## config.mk

```make
export PLATFORM = ihp-sg13g2
export DESIGN_NAME = chipi74ls259
export DESIGN_NICKNAME = d
export VERILOG_FILES = /design/src/rtl/chipi74ls259_pkg.sv /design/src/rtl/chipi74ls259_cell.sv /design/src/rtl/chipi74ls259.sv
export SDC_FILE = /design/constraint.sdc
export NUM_CORES = 1
export LEC_CHECK = 0
export BUFFER_PORTS_ARGS = -buffer_cell sg13g2_buf_1
export CAP_MARGIN = 25
export CORE_AREA = 20 20 83 86
export CTS_BUF_LIST = sg13g2_buf_8
export CTS_CLUSTER_DIAMETER = 50
export CTS_CLUSTER_SIZE = 7
export DETAILED_ROUTE_END_ITERATION = 7
export DIE_AREA = 0 0 103 106
export PLACE_DENSITY = 0.32
export SYNTH_ARGS = -nofsm -noshare
export SYNTH_HDL_FRONTEND = slang
export SYNTH_SLANG_ARGS = --single-unit
```

## constraint.sdc

```tcl
create_clock -name clk -period 1 [get_ports clk]
set_clock_uncertainty 0.2 [all_clocks]
set_input_delay 0.1 -clock clk [delete_from_list [all_inputs] [get_ports clk]]
set_output_delay 0.1 -clock clk [all_outputs]
set_load 0.01 [all_outputs]
```

## src/rtl/chipi74ls259_pkg.sv

```systemverilog
// chipi74ls259_pkg: mode encodings ({CLRn,En}) and latch width for the 74LS259 model.
package chipi74ls259_pkg;
    localparam int LATCH_BITS = 8;
    typedef logic [1:0] mode_t;
    localparam mode_t MODE_DEMUX = 2'b00;
    localparam mode_t MODE_CLEAR = 2'b01;
    localparam mode_t MODE_WRITE = 2'b10;
    localparam mode_t MODE_HOLD  = 2'b11;
endpackage

```

## src/rtl/chipi74ls259_cell.sv

```systemverilog
// chipi74ls259_cell: one latch bit of the 74LS259, updated on the rising clock edge.
module chipi74ls259_cell
    import chipi74ls259_pkg::*;
(
    input  logic  clk,
    input  logic  rst,
    input  logic  sel,
    input  logic  d,
    input  mode_t mode,
    output logic  q
);
    logic q_q;
    logic q_d;
    // An unknown mode falls through every ternary and propagates X rather than resolving.
    always_comb begin
        q_d = (mode == MODE_HOLD)  ? q_q :
              (mode == MODE_WRITE) ? (sel ? d : q_q) :
              (mode == MODE_DEMUX) ? (sel & d) : 1'b0;
    end
    always_ff @(posedge clk or posedge rst) begin
        if (rst) q_q <= 1'b0;
        else     q_q <= q_d;
    end
    assign q = q_q;
endmodule

```

## src/rtl/chipi74ls259.sv

```systemverilog
// chipi74ls259: clocked 8-bit addressable latch; CHIPI74LS259_READBACK_EN adds an 8-to-1 readback port.
module chipi74ls259
    import chipi74ls259_pkg::*;
(
    input  logic clk,
    input  logic rst,
    input  logic A0_1,
    input  logic A1_2,
    input  logic A2_3,
    input  logic D_13,
    input  logic En_14,
    input  logic CLRn_15,
`ifdef CHIPI74LS259_READBACK_EN
    input  logic RdA0,
    input  logic RdA1,
    input  logic RdA2,
    output logic Rd_Z,
`endif
    output logic Q0_4,
    output logic Q1_5,
    output logic Q2_6,
    output logic Q3_7,
    output logic Q4_9,
    output logic Q5_10,
    output logic Q6_11,
    output logic Q7_12
);
    logic [LATCH_BITS-1:0] sel;
    logic [LATCH_BITS-1:0] q;
    mode_t                 mode;
    assign mode = {CLRn_15, En_14};
    assign sel  = LATCH_BITS'(1) << {A2_3, A1_2, A0_1};
    for (genvar i = 0; i < LATCH_BITS; i++) begin : g_cell
        chipi74ls259_cell u_cell (
            .clk  (clk),
            .rst  (rst),
            .sel  (sel[i]),
            .d    (D_13),
            .mode (mode),
            .q    (q[i])
        );
    end
    assign {Q7_12, Q6_11, Q5_10, Q4_9, Q3_7, Q2_6, Q1_5, Q0_4} = q;
`ifdef CHIPI74LS259_READBACK_EN
    assign Rd_Z = q[{RdA2, RdA1, RdA0}];
`endif
endmodule

```

## ihp-sg13g2_excerpts/config.mk

```make
# Excerpt of ihp-sg13g2/config.mk
# A value set with ?= is a default, which the design's own settings replace.
export DONT_USE_CELLS += \
sg13g2_lgcp_1 \
sg13g2_sighold \
sg13g2_slgcp_1 \
sg13g2_dfrbp_2
export IO_PLACER_V ?= Metal2
export IO_PLACER_H ?= Metal3
export CORE_MARGIN ?= 17.5
export PLACE_DENSITY ?= 0.65
export MIN_ROUTING_LAYER    ?= Metal2
export MAX_ROUTING_LAYER    ?= Metal5
```

## ihp-sg13g2_excerpts/tech.lef

```lef
# Excerpt of ihp-sg13g2/lef/sg13g2_tech.lef
LAYER Metal1
  TYPE ROUTING ;
  DIRECTION HORIZONTAL ;
  PITCH 0.42 ;
  WIDTH 0.16 ;
END Metal1
LAYER Metal2
  TYPE ROUTING ;
  DIRECTION VERTICAL ;
  PITCH 0.48 ;
  WIDTH 0.20 ;
END Metal2
LAYER Metal3
  TYPE ROUTING ;
  DIRECTION HORIZONTAL ;
  PITCH 0.42 ;
  WIDTH 0.20 ;
END Metal3
LAYER Metal4
  TYPE ROUTING ;
  DIRECTION VERTICAL ;
  PITCH 0.48 ;
  WIDTH 0.20 ;
END Metal4
LAYER Metal5
  TYPE ROUTING ;
  DIRECTION HORIZONTAL ;
  PITCH 0.42 ;
  WIDTH 0.20 ;
END Metal5
# Excerpt of ihp-sg13g2/lef/sg13g2_stdcell.lef
SITE CoreSite
  CLASS CORE ;
  SIZE 0.48 BY 3.78 ;
END CoreSite
```

## ihp-sg13g2_excerpts/setRC.tcl

```tcl
# Excerpt of ihp-sg13g2/setRC.tcl
# Resistance in kohm and capacitance in pF, per um of wire. Final timing uses extracted values instead.
set_layer_rc -layer Metal2 -resistance 2.53519E-03 -capacitance 1.69121E-04
set_layer_rc -layer Metal3 -resistance 1.54329E-03 -capacitance 1.82832E-04
set_layer_rc -layer Metal4 -resistance 6.31424E-04 -capacitance 1.66454E-04
set_layer_rc -layer Metal5 -resistance 6.84051E-04 -capacitance 8.57431E-05
set_wire_rc -signal -resistance 2.07259E-03 -capacitance 1.73072E-04
set_wire_rc -clock -resistance 2.48603E-03 -capacitance 1.44812E-04
```

## ihp-sg13g2_excerpts/cells.lib

```liberty
/* Parts of the Liberty data used for synthesis and timing (excerpt, values as in the source). It
   holds, for a selection of cell families, the type with the most instances after synthesis of run
   1. Some cells of the worst setup path after synthesis of run 1 are included. Some of that path's
   arcs have their delay table, with only the index points near the path's slews and loads. Of an
   arc's conditions, only those that set its delay on the path are kept. Further tables are
   examples, with their first few index points only. Everything else is left out. */
/* ihp-sg13g2/lib/sg13g2_stdcell_typ_1p20V_25C.lib */
library (sg13g2_stdcell_typ_1p20V_25C) {
  delay_model : table_lookup;
  capacitive_load_unit (1,pf);
  leakage_power_unit : "1pW";
  time_unit : "1ns";
  voltage_unit : "1V";
  nom_temperature : 25;
  nom_voltage : 1.2;
  operating_conditions (sg13g2_stdcell_typ_1p20V_25C) {
    process : 1;
    temperature : 25;
    voltage : 1.2;
  }
  lu_table_template (TIMING_DELAY_7x7ds1) {
    variable_1 : input_net_transition;
    variable_2 : total_output_net_capacitance;
  }
  power_lut_template (passive_POWER_7x1ds1) {
    variable_1 : input_transition_time;
  }
  cell (sg13g2_and2_1) {
    area : 9.072;
    cell_leakage_power : 137.61;
    pin (X) {
      direction : "output";
      function : "(A*B)";
    }
    pin (A) {
      direction : "input";
      capacitance : 0.00254256;
    }
    pin (B) {
      direction : "input";
      capacitance : 0.00253612;
    }
  }
  cell (sg13g2_dfrbpq_1) {
    area : 48.9888;
    cell_leakage_power : 510.516;
    pin (Q) {
      direction : "output";
      function : "IQ";
    }
    pin (CLK) {
      direction : "input";
      capacitance : 0.00276968;
      internal_power () {
        rise_power (passive_POWER_7x1ds1) {
          index_1 ("0.0186, 0.0966");
          values ( \
            "0.0110468, 0.0106605" \
          );
        }
      }
    }
    pin (D) {
      direction : "input";
      capacitance : 0.00141962;
    }
    pin (RESET_B) {
      direction : "input";
      capacitance : 0.00508666;
    }
    ff (IQ,IQN) {
      clear : "RESET_B'";
      clocked_on : "CLK";
      next_state : "D";
    }
  }
  cell (sg13g2_mux2_1) {
    area : 18.144;
    cell_leakage_power : 246.339;
    pin (X) {
      direction : "output";
      function : "(!S*A0)+(S*A1)";
      timing () {
        related_pin : "S";
        timing_sense : negative_unate;
        timing_type : combinational;
        when : "(A0 * !A1)";
        cell_rise (TIMING_DELAY_7x7ds1) {
          index_1 ("0.0186, 0.0966, 0.174");
          index_2 ("0.001, 0.0234");
          values ( \
            "0.115562, 0.184804", \
            "0.148863, 0.218209", \
            "0.169573, 0.238893" \
          );
        }
      }
    }
    pin (A0) {
      direction : "input";
      capacitance : 0.00278055;
    }
    pin (A1) {
      direction : "input";
      capacitance : 0.00288461;
    }
    pin (S) {
      direction : "input";
      capacitance : 0.00505031;
    }
  }
  cell (sg13g2_nand2_1) {
    area : 7.2576;
    cell_leakage_power : 81.2456;
    pin (Y) {
      direction : "output";
      function : "!(A*B)";
    }
    pin (A) {
      direction : "input";
      capacitance : 0.00288593;
    }
    pin (B) {
      direction : "input";
      capacitance : 0.00297812;
    }
  }
  cell (sg13g2_nand3_1) {
    area : 9.072;
    pin (Y) {
      direction : "output";
      function : "!(A*B*C)";
      timing () {
        related_pin : "C";
        timing_sense : negative_unate;
        timing_type : combinational;
        cell_fall (TIMING_DELAY_7x7ds1) {
          index_1 ("0.0186, 0.0966");
          index_2 ("0.001, 0.0234");
          values ( \
            "0.0571511, 0.192513", \
            "0.0828929, 0.223763" \
          );
        }
      }
    }
    pin (A) {
      direction : "input";
      capacitance : 0.00287977;
    }
    pin (B) {
      direction : "input";
      capacitance : 0.00300949;
    }
    pin (C) {
      direction : "input";
      capacitance : 0.00297917;
    }
  }
  cell (sg13g2_nor2b_2) {
    area : 12.7008;
    pin (Y) {
      direction : "output";
      function : "!(A+!B_N)";
      timing () {
        related_pin : "B_N";
        timing_sense : positive_unate;
        timing_type : combinational;
        cell_rise (TIMING_DELAY_7x7ds1) {
          index_1 ("0.0186, 0.0966");
          index_2 ("0.001, 0.0468");
          values ( \
            "0.0785573, 0.213982", \
            "0.116584, 0.252127" \
          );
        }
      }
    }
    pin (A) {
      direction : "input";
      capacitance : 0.00567165;
    }
    pin (B_N) {
      direction : "input";
      capacitance : 0.00268047;
    }
  }
}
```

Word level (Yosys, flattened, before mapping)
Cells that the tools add are included.
{"block": "totals", "regBits": 8, "input_bits": 8, "out_inout_bits": 8, "word_cells": 61}
{"block": "classes", "n_eq_ne": 10, "n_shift": 1, "n_mux": 24, "bitwise": 9, "n_reduce_logical": 9}
{"operator": "2-to-1 mux 1 bit", "n": 24}
{"operator": "!= test 2 bit, second input constant", "n": 8}
{"operator": "AND reduction 2 bit", "n": 8}
{"operator": "AND 1 bit", "n": 8}
{"operator": "left shift 1 x 3 -> 8 bit, first input constant", "n": 1}
{"operator": "== test 2 bit, second input constant", "n": 2}
{"operator": "logical NOT 2 bit", "n": 1}
{"operator": "inverter 1 bit", "n": 1}

Logic depth before layout (Yosys ltp)
Gate-level depths: netlist of run 1.
{"block": "depth", "depth_word": 4, "mapped_depth": 3, "ltp_nobuf": 3}

By module
A second synthesis of run 1 with hierarchy kept.
{"block": "hier_totals", "cells_unflattened": 52, "hier_area_um2": 832.8}
{"mod": "chipi74ls259_cell", "n_inst": 8, "cells_per_inst": 5, "area_each_um2": 90.7, "seq_area_each_um2": 49.0}
{"mod": "chipi74ls259", "n_inst": 1, "cells_per_inst": 12, "area_each_um2": 107.0, "seq_area_each_um2": 0.0}

Least setup slack after synthesis of run 1
Ideal clock, no wire load.
{"block": "synth_timing", "path_kind": "in2reg", "startpoint": "input A2_3", "endpoint": "register g_cell[7].u_cell.q_q", "setup_ns": 0.118, "arrival_time_ns": 0.438, "required_time_ns": 0.682, "slack_ns": 0.245, "stages": 3, "n_path_buf": 0, "cell_sequence": "nor2b_2 -> nand3_1 -> mux2_1"}
{"block": "synth_via", "elab_chain_cells": 4, "word_cells_on_any_way": 6, "cone_classes": "eq/ne: 1; shift: 1; mux: 2; bitwise: 1; reduce/logical: 1"}
{"item": "start: declaration", "line": "chipi74ls259.sv:9", "rtl": "input logic A2_3,"}
{"item": "left shift 1 x 3 -> 8 bit *", "line": "chipi74ls259.sv:32", "rtl": "assign sel = LATCH_BITS'(1) << {A2_3, A1_2, A0_1};"}
{"item": "AND 1 bit", "line": "chipi74ls259_cell.sv:18", "rtl": "(mode == MODE_DEMUX) ? (sel & d) : 1'b0;"}
{"item": "2-to-1 mux 1 bit", "line": "chipi74ls259_cell.sv:18"}
{"item": "2-to-1 mux 1 bit", "line": "chipi74ls259_cell.sv:17", "rtl": "(mode == MODE_WRITE) ? (sel ? d : q_q) :"}
{"item": "end signal: assignment", "line": "chipi74ls259_cell.sv:22", "rtl": "else q_q <= q_d;"}
{"item": "end: declaration", "line": "chipi74ls259_cell.sv:12", "rtl": "logic q_q;"}
Mark *: on every way between the ends. The rest lies on a longest branch, timed or not.
A chain may end at the register's enable or synchronous reset.

Worst setup path in the final report of run 1
{"block": "layout_timing", "startpoint": "input A1_2", "endpoint": "register g_cell[6].u_cell.q_q"}
{"block": "layout_via", "elab_chain_cells": 4, "word_cells_on_any_way": 6, "cone_classes": "eq/ne: 1; shift: 1; mux: 2; bitwise: 1; reduce/logical: 1"}
{"item": "start: declaration", "line": "chipi74ls259.sv:8", "rtl": "input logic A1_2,"}
{"item": "left shift 1 x 3 -> 8 bit *", "line": "chipi74ls259.sv:32"}
{"item": "AND 1 bit", "line": "chipi74ls259_cell.sv:18"}
{"item": "2-to-1 mux 1 bit", "line": "chipi74ls259_cell.sv:18"}
{"item": "2-to-1 mux 1 bit", "line": "chipi74ls259_cell.sv:17"}
{"item": "end signal: assignment", "line": "chipi74ls259_cell.sv:22"}
{"item": "end: declaration", "line": "chipi74ls259_cell.sv:12"}
Marks and branches as above.

The excerpt's cells in the synthesized netlist of run 1
{"cell": "dfrbpq_1", "n": 8, "total_area_um2": 391.9}
{"cell": "mux2_1", "n": 7, "total_area_um2": 127.0}
{"cell": "and2_1", "n": 7, "total_area_um2": 63.5}
{"cell": "nand2_1", "n": 7, "total_area_um2": 50.8}
{"cell": "nand3_1", "n": 2, "total_area_um2": 18.1}
{"cell": "nor2b_2", "n": 1, "total_area_um2": 12.7}
{"cell": "types not in the excerpt (5)", "n": 7, "total_area_um2": 58.1}
{"cell": "all cells", "n": 39, "total_area_um2": 722.1}

Slew, load and delay along the worst setup path after synthesis of run 1
Ideal clock, no wire load.
{"block": "synth_path_start", "path_kind": "in2reg", "input_arrival_ns": 0.1000}
{"cell": "nor2b_2", "pins": "B_N->Y", "edges": "rise->rise", "input_transition_ns": 0.0000, "load_pF": 0.0119, "arc_delay_ns": 0.1017}
{"cell": "nand3_1", "pins": "C->Y", "edges": "rise->fall", "input_transition_ns": 0.0671, "load_pF": 0.0050, "arc_delay_ns": 0.0980}
{"cell": "mux2_1", "pins": "S->X", "edges": "fall->rise", "input_transition_ns": 0.0684, "load_pF": 0.0014, "arc_delay_ns": 0.1381}
{"block": "synth_path_end", "arrival_time_ns": 0.4377, "required_time_ns": 0.6823, "slack_ns": 0.2446}

==> results.py, run 1 <==
metrics = {
    "sta": {
        "layout_setup_ws_ns": 0.229,
        "slew_viol_final": 0,
        "setup-violations-final": 0,
        "fin_crit_ns": 0.771,
        "rsz0062_at_grt": "no",
        "hold_violations": 0,
        "worst_pin_slew_ns": 0.223,
        "tns_ns": 0,
        "finalCritPeriodShare_pct": 77.1,
        "max_freq_mhz": 1300,
        "drv_fanout": 0,
        "slew_headroom_pct": 91.1,
    },
    "logic_synthesis": {
        "synth_top_cells_by_area": "dfrbpq_1 54%, mux2_1 18%, and2_1 8.8%",
        "yosysUniqueCellTypes": 11,
        "synthCells": 39,
        "ys_seq_area_share_pct": 54.3,
        "ys_warn_count": 1,
        "yosysTopAreaCell": "dfrbpq_1",
        "avgSynthCellArea_um2": 18.5,
        "yosys.area.top_type_share_pct": 54.3,
        "syn_area_um2": 722,
        "synthesis.nets": 47,
        "synth_seq_cells": 8,
    },
    "routing": {
        "drcViolationCount": 0,
        "vias_per_cell": 5.33,
        "vias": 304,
        "wl_metal2_um": 647,
        "wire_per_inst_um": 25.2,
        "metal4WireLength_um": 5,
        "firstDrtPassIters": 3,
        "wl_um": 1440,
        "detail-route-antenna-nets": 0,
        "dr_wl_metal3_um": 786,
        "drt_iter0_markers": 7,
    },
    "clock_tree": {
        "cts_setup_buffers": 0,
        "cts_buffers": 3,
        "clock_latency_ns": 0.12,
        "cts_sinks": 8,
        "path_clk_slew_ns": 0.02,
        "ctsHoldBuffers": 0,
        "cts_tree": "done",
        "clock_path_buffers": 2,
        "post_cts_resized": 0,
        "htreeDepth": 1,
        "clock-root-buffer": "buf_8",
    },
    "critical_path": {
        "start_kind": "input pin",
        "arrival_ns": 0.57,
        "critical_path_class": "input pin to register",
        "crit_required_ns": 0.80,
        "cp_max_fo": 6,
        "cp-end-kind": "register",
    },
    "grt": {
        "grt_start_max_net_pins": 9,
        "grt-ovfl-total": 0,
        "grt_pass1_vias": 333,
        "use_metal3_pct": 3.88,
        "grtUsageTotal_pct": 2.09,
        "antenna_found_initial": 0,
        "grt_pass1_wl_um": 2200,
        "grt_use_metal4_pct": 0,
        "metal2_usage_pct": 4.55,
        "grt.busiest_layer": "Metal2",
    },
    "die": {
        "row_count": 16,
        "die_area_mm2": 0.0109,
        "ioPinCount": 16,
        "core_area_mm2": 0.00377,
        "die_height_um": 106,
        "fp.dieW_um": 103,
        "initial_core_util_pct": 19.1,
        "taps": 0,
    },
    "placement": {
        "pre_cts_slack_ns": 0.0883,
        "port_buffers": 15,
        "place_congestion": 0.489,
        "dp.cells": 54,
        "dp_hpwl_um": 1190,
    },
    "final_layout": {
        "drive_above_1_share_pct": 7.02,
        "diodes": 0,
        "fin_cells": 57,
        "layout.nets": 67,
        "n_fill_cell": 283,
        "layout_commonest_cell": "buf_1",
        "layout_common_cells": "15 x buf_1, 8 x dfrbpq_1, 7 x nand2_1, 7 x and2_1, 7 x mux2_1",
        "area_growth_pct": 24.9,
        "largest_register_ffs": 8,
    },
    "worst_hold_path": {
        "hold_path_class": "input pin to register",
    },
    "power": {
        "vdd_drop_max_v": 0.00207,
        "p_per_area_mw_per_mm2": 890,
        "power.leakage_uw": 0.180,
        "p_total_uw": 802,
    },
    "job": {
        "drv_cap": 0,
    },
    "run_status": {
        "status": "finished, final reports clean",
    },
}
metrics by stage:
step	area (µm²)	utilization (%)	hold WS [ns]
final	902	23.9	0.0357
after global routing	902	23.9	0.0523
after CTS	902	23.9	0.0361
after detailed placement	831	22.0	0.0958
after floorplan	722	-	-0.00462
after global placement	831	22.0	0.0990
cells by family (layout without fill, tap and decap cells):
group,count (synthesis),count (layout),synth area share (%)
buffers and inverters,1,19,0.754
and+or+nand+nor,22,22,26.1
AOI/OAI and AO/OA,1,1,1.26
DFF,8,8,54.3
muxes,7,7,17.6
layer usage:
layer	share of wire, %	vias up
Metal1	-	174
Metal2	45	128
Metal3	55	2
Metal4	0.35	0
Metal5	0	-
path summary, 6_finish.rpt:
check | end | slack (ns) | from | cells past startpoint
max | g_cell[6].u_cell.q$_DFFE_PP0P_ | 0.23 | A1_2 | 4
min | g_cell[0].u_cell.q$_DFFE_PP0P_ | 0.04 | A2_3 | 4
max reg2reg | g_cell[7].u_cell.q$_DFFE_PP0P_ | 0.33 | g_cell[7].u_cell.q$_DFFE_PP0P_ | 2
min reg2reg | g_cell[0].u_cell.q$_DFFE_PP0P_ | 0.10 | g_cell[0].u_cell.q$_DFFE_PP0P_ | 2
max in group asynchronous | g_cell[6].u_cell.q$_DFFE_PP0P_ | 0.42 | rst | 2
min in group asynchronous | g_cell[0].u_cell.q$_DFFE_PP0P_ | 0.16 | rst | 2
area by class of cell:
| cell class | count | area (µm²) | area share, % |
|---|---|---|---|
| Timing Repair Buffer | 15 | 109 | 12.1 |
| Clock buffer | 3 | 70.8 | 7.85 |
| Inverter | 1 | 5.44 | 0.604 |
| Sequential cell | 8 | 392 | 43.5 |
| Multi-Input combinational cell | 30 | 325 | 36.0 |
worst max-delay path, cell delays in order:
cell and delay, ns:
buf_1 0.11, nor2b_1 0.14, nand2_1 0.08, mux2_1 0.14
Yosys cell counts:
master / n
mux2_1: 7
dfrbpq_1: 8
nor2b_1: 2
inv_1: 1
nor2_1: 2
nor4_1: 1
o21ai_1: 1
nand2_1: 7
and2_1: 7
nor2b_2: 1
nand3_1: 2
where the power goes:
part / switching, µW / internal [µW]
clock: 83.9 / 220
sequential: 3.03 / 448
combinational: 26.3 / 21.0
total: 113 / 689
Power figures use the tool's default switching activity.
==> run 2, diff against run 1 <==
- clock period: 1 -> 0.8 ns (I/O delays scaled with it)
==> results.py, run 2 (synthesis gave the netlist of run 1 again) <==
metrics = {
    "power": {
        "p_per_area_mw_per_mm2": 1060,
        "p_sw_share_pct": 14.7,
        "power.leakage_uw": 0.178,
        "vdd_drop_max_v": 0.00225,
        "p_switching_uw": 150,
        "p_int_uw": 870,
        "p_seq_share_pct": 55.3,
        "pwr-share-comb_pct": 7.0,
        "p_clk_share_pct": 37.7,
    },
    "routing": {
        "drcViolationCount": 0,
        "firstDrtPassIters": 2,
        "drt_iter0_markers": 16,
        "vias": 335,
        "vias_per_cell": 5.32,
        "wl_um": 1470,
        "detail-route-antenna-nets": 0,
        "wire_per_inst_um": 23.3,
    },
    "final_layout": {
        "largest_register_ffs": 8,
        "multi_input_area_um2": 325,
        "layout_commonest_cell": "buf_1",
        "layout_common_cells": "19 x buf_1, 8 x dfrbpq_1, 7 x nand2_1, 7 x and2_1, 7 x mux2_1",
        "final_core_utilization_pct": 25.5,
        "layout.nets": 73,
        "diodes": 0,
        "fin_cells": 63,
        "area_growth_pct": 33.4,
        "n_fill_cell": 276,
        "drive_above_1_share_pct": 9.52,
        "seq_area_um2": 392,
    },
    "die": {
        "fp.dieW_um": 103,
        "row_count": 16,
        "core_area_mm2": 0.00377,
        "ioPinCount": 16,
        "die_area_mm2": 0.0109,
        "taps": 0,
        "die_height_um": 106,
        "initial_core_util_pct": 19.1,
    },
    "clock_tree": {
        "clock_path_buffers": 2,
        "path_clk_slew_ns": 0.02,
        "clock-root-buffer": "buf_8",
        "cts_sinks": 8,
        "cts_buffers": 3,
        "htreeDepth": 1,
        "ctsHoldBuffers": 0,
        "cts_tree": "done",
        "clock_latency_ns": 0.12,
    },
    "sta": {
        "setup-violations-final": 0,
        "finalCritPeriodShare_pct": 92.6,
        "max_freq_mhz": 1350,
        "tns_ns": 0,
        "slew_viol_final": 0,
        "worst_pin_slew_ns": 0.198,
        "rsz0062_at_grt": "no",
        "drv_fanout": 0,
        "hold_ws_ns": 0.00302,
        "layout_setup_ws_ns": 0.0594,
        "hold_violations": 0,
        "slew_headroom_pct": 92.1,
        "fin_crit_ns": 0.741,
    },
    "placement": {
        "dp.cells": 60,
        "place_congestion": 0.498,
        "port_buffers": 15,
        "pre_cts_slack_ns": -0.0900,
    },
    "critical_path": {
        "critical_path_class": "input pin to register",
        "crit_required_ns": 0.60,
        "start_kind": "input pin",
        "cp_max_fo": 5,
        "critPathBufInv": 1,
        "cp-end-kind": "register",
        "cpLargestDelayFamily": "simple AND/OR/NAND/NOR gates",
        "arrival_ns": 0.54,
        "critPathSlowestCell": "nor2b_1",
        "crit_path_max_incr_delay_ns": 0.14,
        "cp_cell_sequence": "buf_1, nor2b_1, nand2_1, mux2_1",
    },
    "run_status": {
        "status": "finished, final reports clean",
    },
    "grt": {
        "antenna_found_initial": 0,
        "grt_pass1_vias": 372,
        "grtUsageTotal_pct": 2.12,
        "grt_pass1_wl_um": 2370,
        "grt-ovfl-total": 0,
        "grt_start_max_net_pins": 9,
    },
    "job": {
        "drv_cap": 0,
    },
    "worst_hold_path": {
        "hold_path_class": "input pin to register",
    },
}
-- run 2: cell type report --
class                           count  area share (%)
Clock buffer                        3            7.34
Sequential cell                     8            40.7
Inverter                            1           0.565
Timing Repair Buffer               21            17.7
Multi-Input combinational cell     30            33.7
-- run 2: power by group through the flow --
stage / Clock [µW] / Sequential [µW] / Combinational [µW]
6_report: 385 / 564 / 71.5
5_1_grt: 413 / 564 / 80.4
4_1_cts: 388 / 564 / 72.8
3_5_place_dp: 0 / 568 / 72.8
3_3_place_gp: 0 / 567 / 73.8
2_1_floorplan: 0 / 570 / 27.8
-- run 2: tightest hold or removal path, stage by stage --
cell	delay [ns]
buf_1	0.07
nor4_1	0.06
nand2_1	0.04
o21ai_1	0.04
-- run 2: routing by layer --
metal   part of all wire, %  wire length (µm)  up-vias  GRT usage, %
Metal5                    0                 0        -             0
Metal4                    0                 0        0             0
Metal3                   56               822        0          3.95
Metal2                   44               645      147          4.60
Metal1                    -                 -      188             -
-- run 2: final timing paths --
check	depth (start not counted)	startpoint	to	slack (ns)
max in group asynchronous	3	rst	g_cell[6].u_cell.q$_DFFE_PP0P_	0.33
hold reg to reg	2	g_cell[0].u_cell.q$_DFFE_PP0P_	g_cell[0].u_cell.q$_DFFE_PP0P_	0.10
hold / removal	4	En_14	g_cell[0].u_cell.q$_DFFE_PP0P_	0.003
min in group asynchronous	3	rst	g_cell[7].u_cell.q$_DFFE_PP0P_	0.05
setup reg to reg	2	g_cell[3].u_cell.q$_DFFE_PP0P_	g_cell[3].u_cell.q$_DFFE_PP0P_	0.13
setup / recovery	4	A1_2	g_cell[6].u_cell.q$_DFFE_PP0P_	0.06
-- run 2: metrics by stage --
stage	total power, µW	area (µm²)
finish	1020	963
detailed placement	640	891
global placement	641	891
floorplan	598	722
global route	1060	963
CTS	1020	962
-- run 2: timing repair --
item	4_1_cts	5_1_grt
setup buffers	0	0
endpoints found under the setup margin	0	2
gates resized for setup	0	1
==> run 3, diff against run 2 <==
- PLACE_DENSITY: 0.32 -> not set
- PLACE_DENSITY_LB_ADDON: not set -> 0.2
==> results.py, run 3 (synthesis gave the netlist of run 1 again) <==
metrics = {
    "final_layout": {
        "multi_input_area_um2": 332,
        "n_fill_cell": 276,
        "layout.nets": 72,
        "layout_common_cells": "19 x buf_1, 8 x dfrbpq_1, 7 x nand2_1, 7 x and2_1, 7 x mux2_1",
        "diodes": 0,
        "largest_register_ffs": 8,
        "seq_area_um2": 392,
        "layout_commonest_cell": "buf_1",
        "drive_above_1_share_pct": 11.3,
        "final_core_utilization_pct": 25.5,
        "area_growth_pct": 33.2,
    },
    "critical_path": {
        "start_kind": "input pin",
        "cp-end-kind": "register",
        "crit_required_ns": 0.60,
        "critical_path_class": "input pin to register",
        "critPathSlowestCell": "nor2b_2",
        "startpoint": "A1_2",
        "cpLargestDelayFamily": "simple AND/OR/NAND/NOR gates",
        "crit_path_max_incr_delay_ns": 0.14,
        "cp_max_fo": 5,
        "timing.rr.start": "g_cell[7].u_cell.q$_DFFE_PP0P_",
        "cp_cell_sequence": "buf_1, nor2b_2, nand2_1, mux2_1",
        "critPathBufInv": 1,
        "arrival_ns": 0.55,
    },
    "clock_tree": {
        "ctsHoldBuffers": 0,
        "cts_setup_buffers": 0,
        "clock_latency_ns": 0.12,
        "path_clk_slew_ns": 0.02,
        "clock_path_buffers": 2,
        "cts_sinks": 8,
        "clock-root-buffer": "buf_8",
        "cts_tree": "done",
        "post_cts_resized": 0,
        "cts_buffers": 3,
        "htreeDepth": 1,
    },
    "sta": {
        "hold_violations": 0,
        "slew_viol_final": 0,
        "rsz0062_at_grt": "no",
        "finalCritPeriodShare_pct": 93.6,
        "setup-violations-final": 0,
        "drv_fanout": 0,
        "worst_pin_slew_ns": 0.201,
        "fin_crit_ns": 0.749,
        "hold_ws_ns": 0.0169,
        "slew_headroom_pct": 92.0,
        "max_freq_mhz": 1340,
        "tns_ns": 0,
    },
    "routing": {
        "vias_per_cell": 5.45,
        "drcViolationCount": 0,
        "wire_per_inst_um": 25.2,
        "vias": 338,
        "detail-route-antenna-nets": 0,
        "drt_iter0_markers": 37,
        "firstDrtPassIters": 4,
        "wl_um": 1560,
    },
    "power": {
        "p_int_uw": 870,
        "p_sw_share_pct": 14.2,
        "p_switching_uw": 145,
        "p_per_area_mw_per_mm2": 1060,
        "vdd_drop_max_v": 0.00393,
        "p_clk_share_pct": 37.3,
        "pwr-share-comb_pct": 7.2,
        "power.leakage_uw": 0.178,
        "p_seq_share_pct": 55.5,
    },
    "die": {
        "die_area_mm2": 0.0109,
        "die_height_um": 106,
        "taps": 0,
        "row_count": 16,
        "core_area_mm2": 0.00377,
        "initial_core_util_pct": 19.1,
        "ioPinCount": 16,
        "fp.dieW_um": 103,
    },
    "grt": {
        "grtUsageTotal_pct": 2.25,
        "grt_pass1_wl_um": 2500,
        "grt-ovfl-total": 0,
        "grt_pass1_vias": 354,
        "antenna_found_initial": 0,
        "grt_start_max_net_pins": 9,
    },
    "run_status": {
        "status": "finished, final reports clean",
    },
    "worst_hold_path": {
        "worstHoldStart": "A2_3",
        "hold_path_class": "input pin to register",
    },
    "job": {
        "drv_cap": 0,
    },
    "placement": {
        "place_congestion": 0.479,
        "dp_hpwl_um": 1230,
        "port_buffers": 15,
    },
}
run 3: tightest hold or removal path: stages:
cell	delay (ns)
buf_1	0.07
nor4_1	0.06
nand2_1	0.05
o21ai_1	0.04
run 3: cell type report:
type	instances	share of cell area, %
timing repair buffer	20	16.8
clock buffer	3	7.36
sequential	8	40.8
inverter	1	0.566
multi-input combinational	30	34.5
run 3: layer usage:
metal | global-route usage, % | vias up | wire, µm
Metal5 | 0 | - | 0
Metal4 | 0 | 0 | 10
Metal2 | 6.34 | 148 | 810
Metal1 | - | 184 | -
Metal3 | 3.16 | 6 | 743
run 3: stage by stage:
step / instances / total power [µW] / area, µm² / setup slack [ns]
after floorplan: 39 / 598 / 722 / 0.0646
after global placement: 59 / 640 / 884 / -0.0822
after detailed placement: 59 / 640 / 884 / -0.0801
after CTS: 62 / 1020 / 954 / 0.0484
after global routing: 62 / 1050 / 962 / 0.00409
final: 62 / 1020 / 962 / 0.0515
run 3: power groups by stage:
stage	combinational [µW]	sequential, µW	clock [µW]
final	72.8	564	379
after global routing	82.5	565	401
after CTS	72.6	564	388
after detailed placement	72.3	568	0
after global placement	72.2	567	0
after floorplan	27.8	570	0
run 3: final timing paths:
kind                                             endpoint  slack (ns)  cells after the start
hold / removal             g_cell[0].u_cell.q$_DFFE_PP0P_        0.02                      4
max in group asynchronous  g_cell[0].u_cell.q$_DFFE_PP0P_        0.33                      3
hold reg to reg            g_cell[0].u_cell.q$_DFFE_PP0P_        0.10                      2
setup reg to reg           g_cell[7].u_cell.q$_DFFE_PP0P_        0.13                      2
min in group asynchronous  g_cell[5].u_cell.q$_DFFE_PP0P_        0.05                      3
setup / recovery           g_cell[2].u_cell.q$_DFFE_PP0P_        0.05                      4
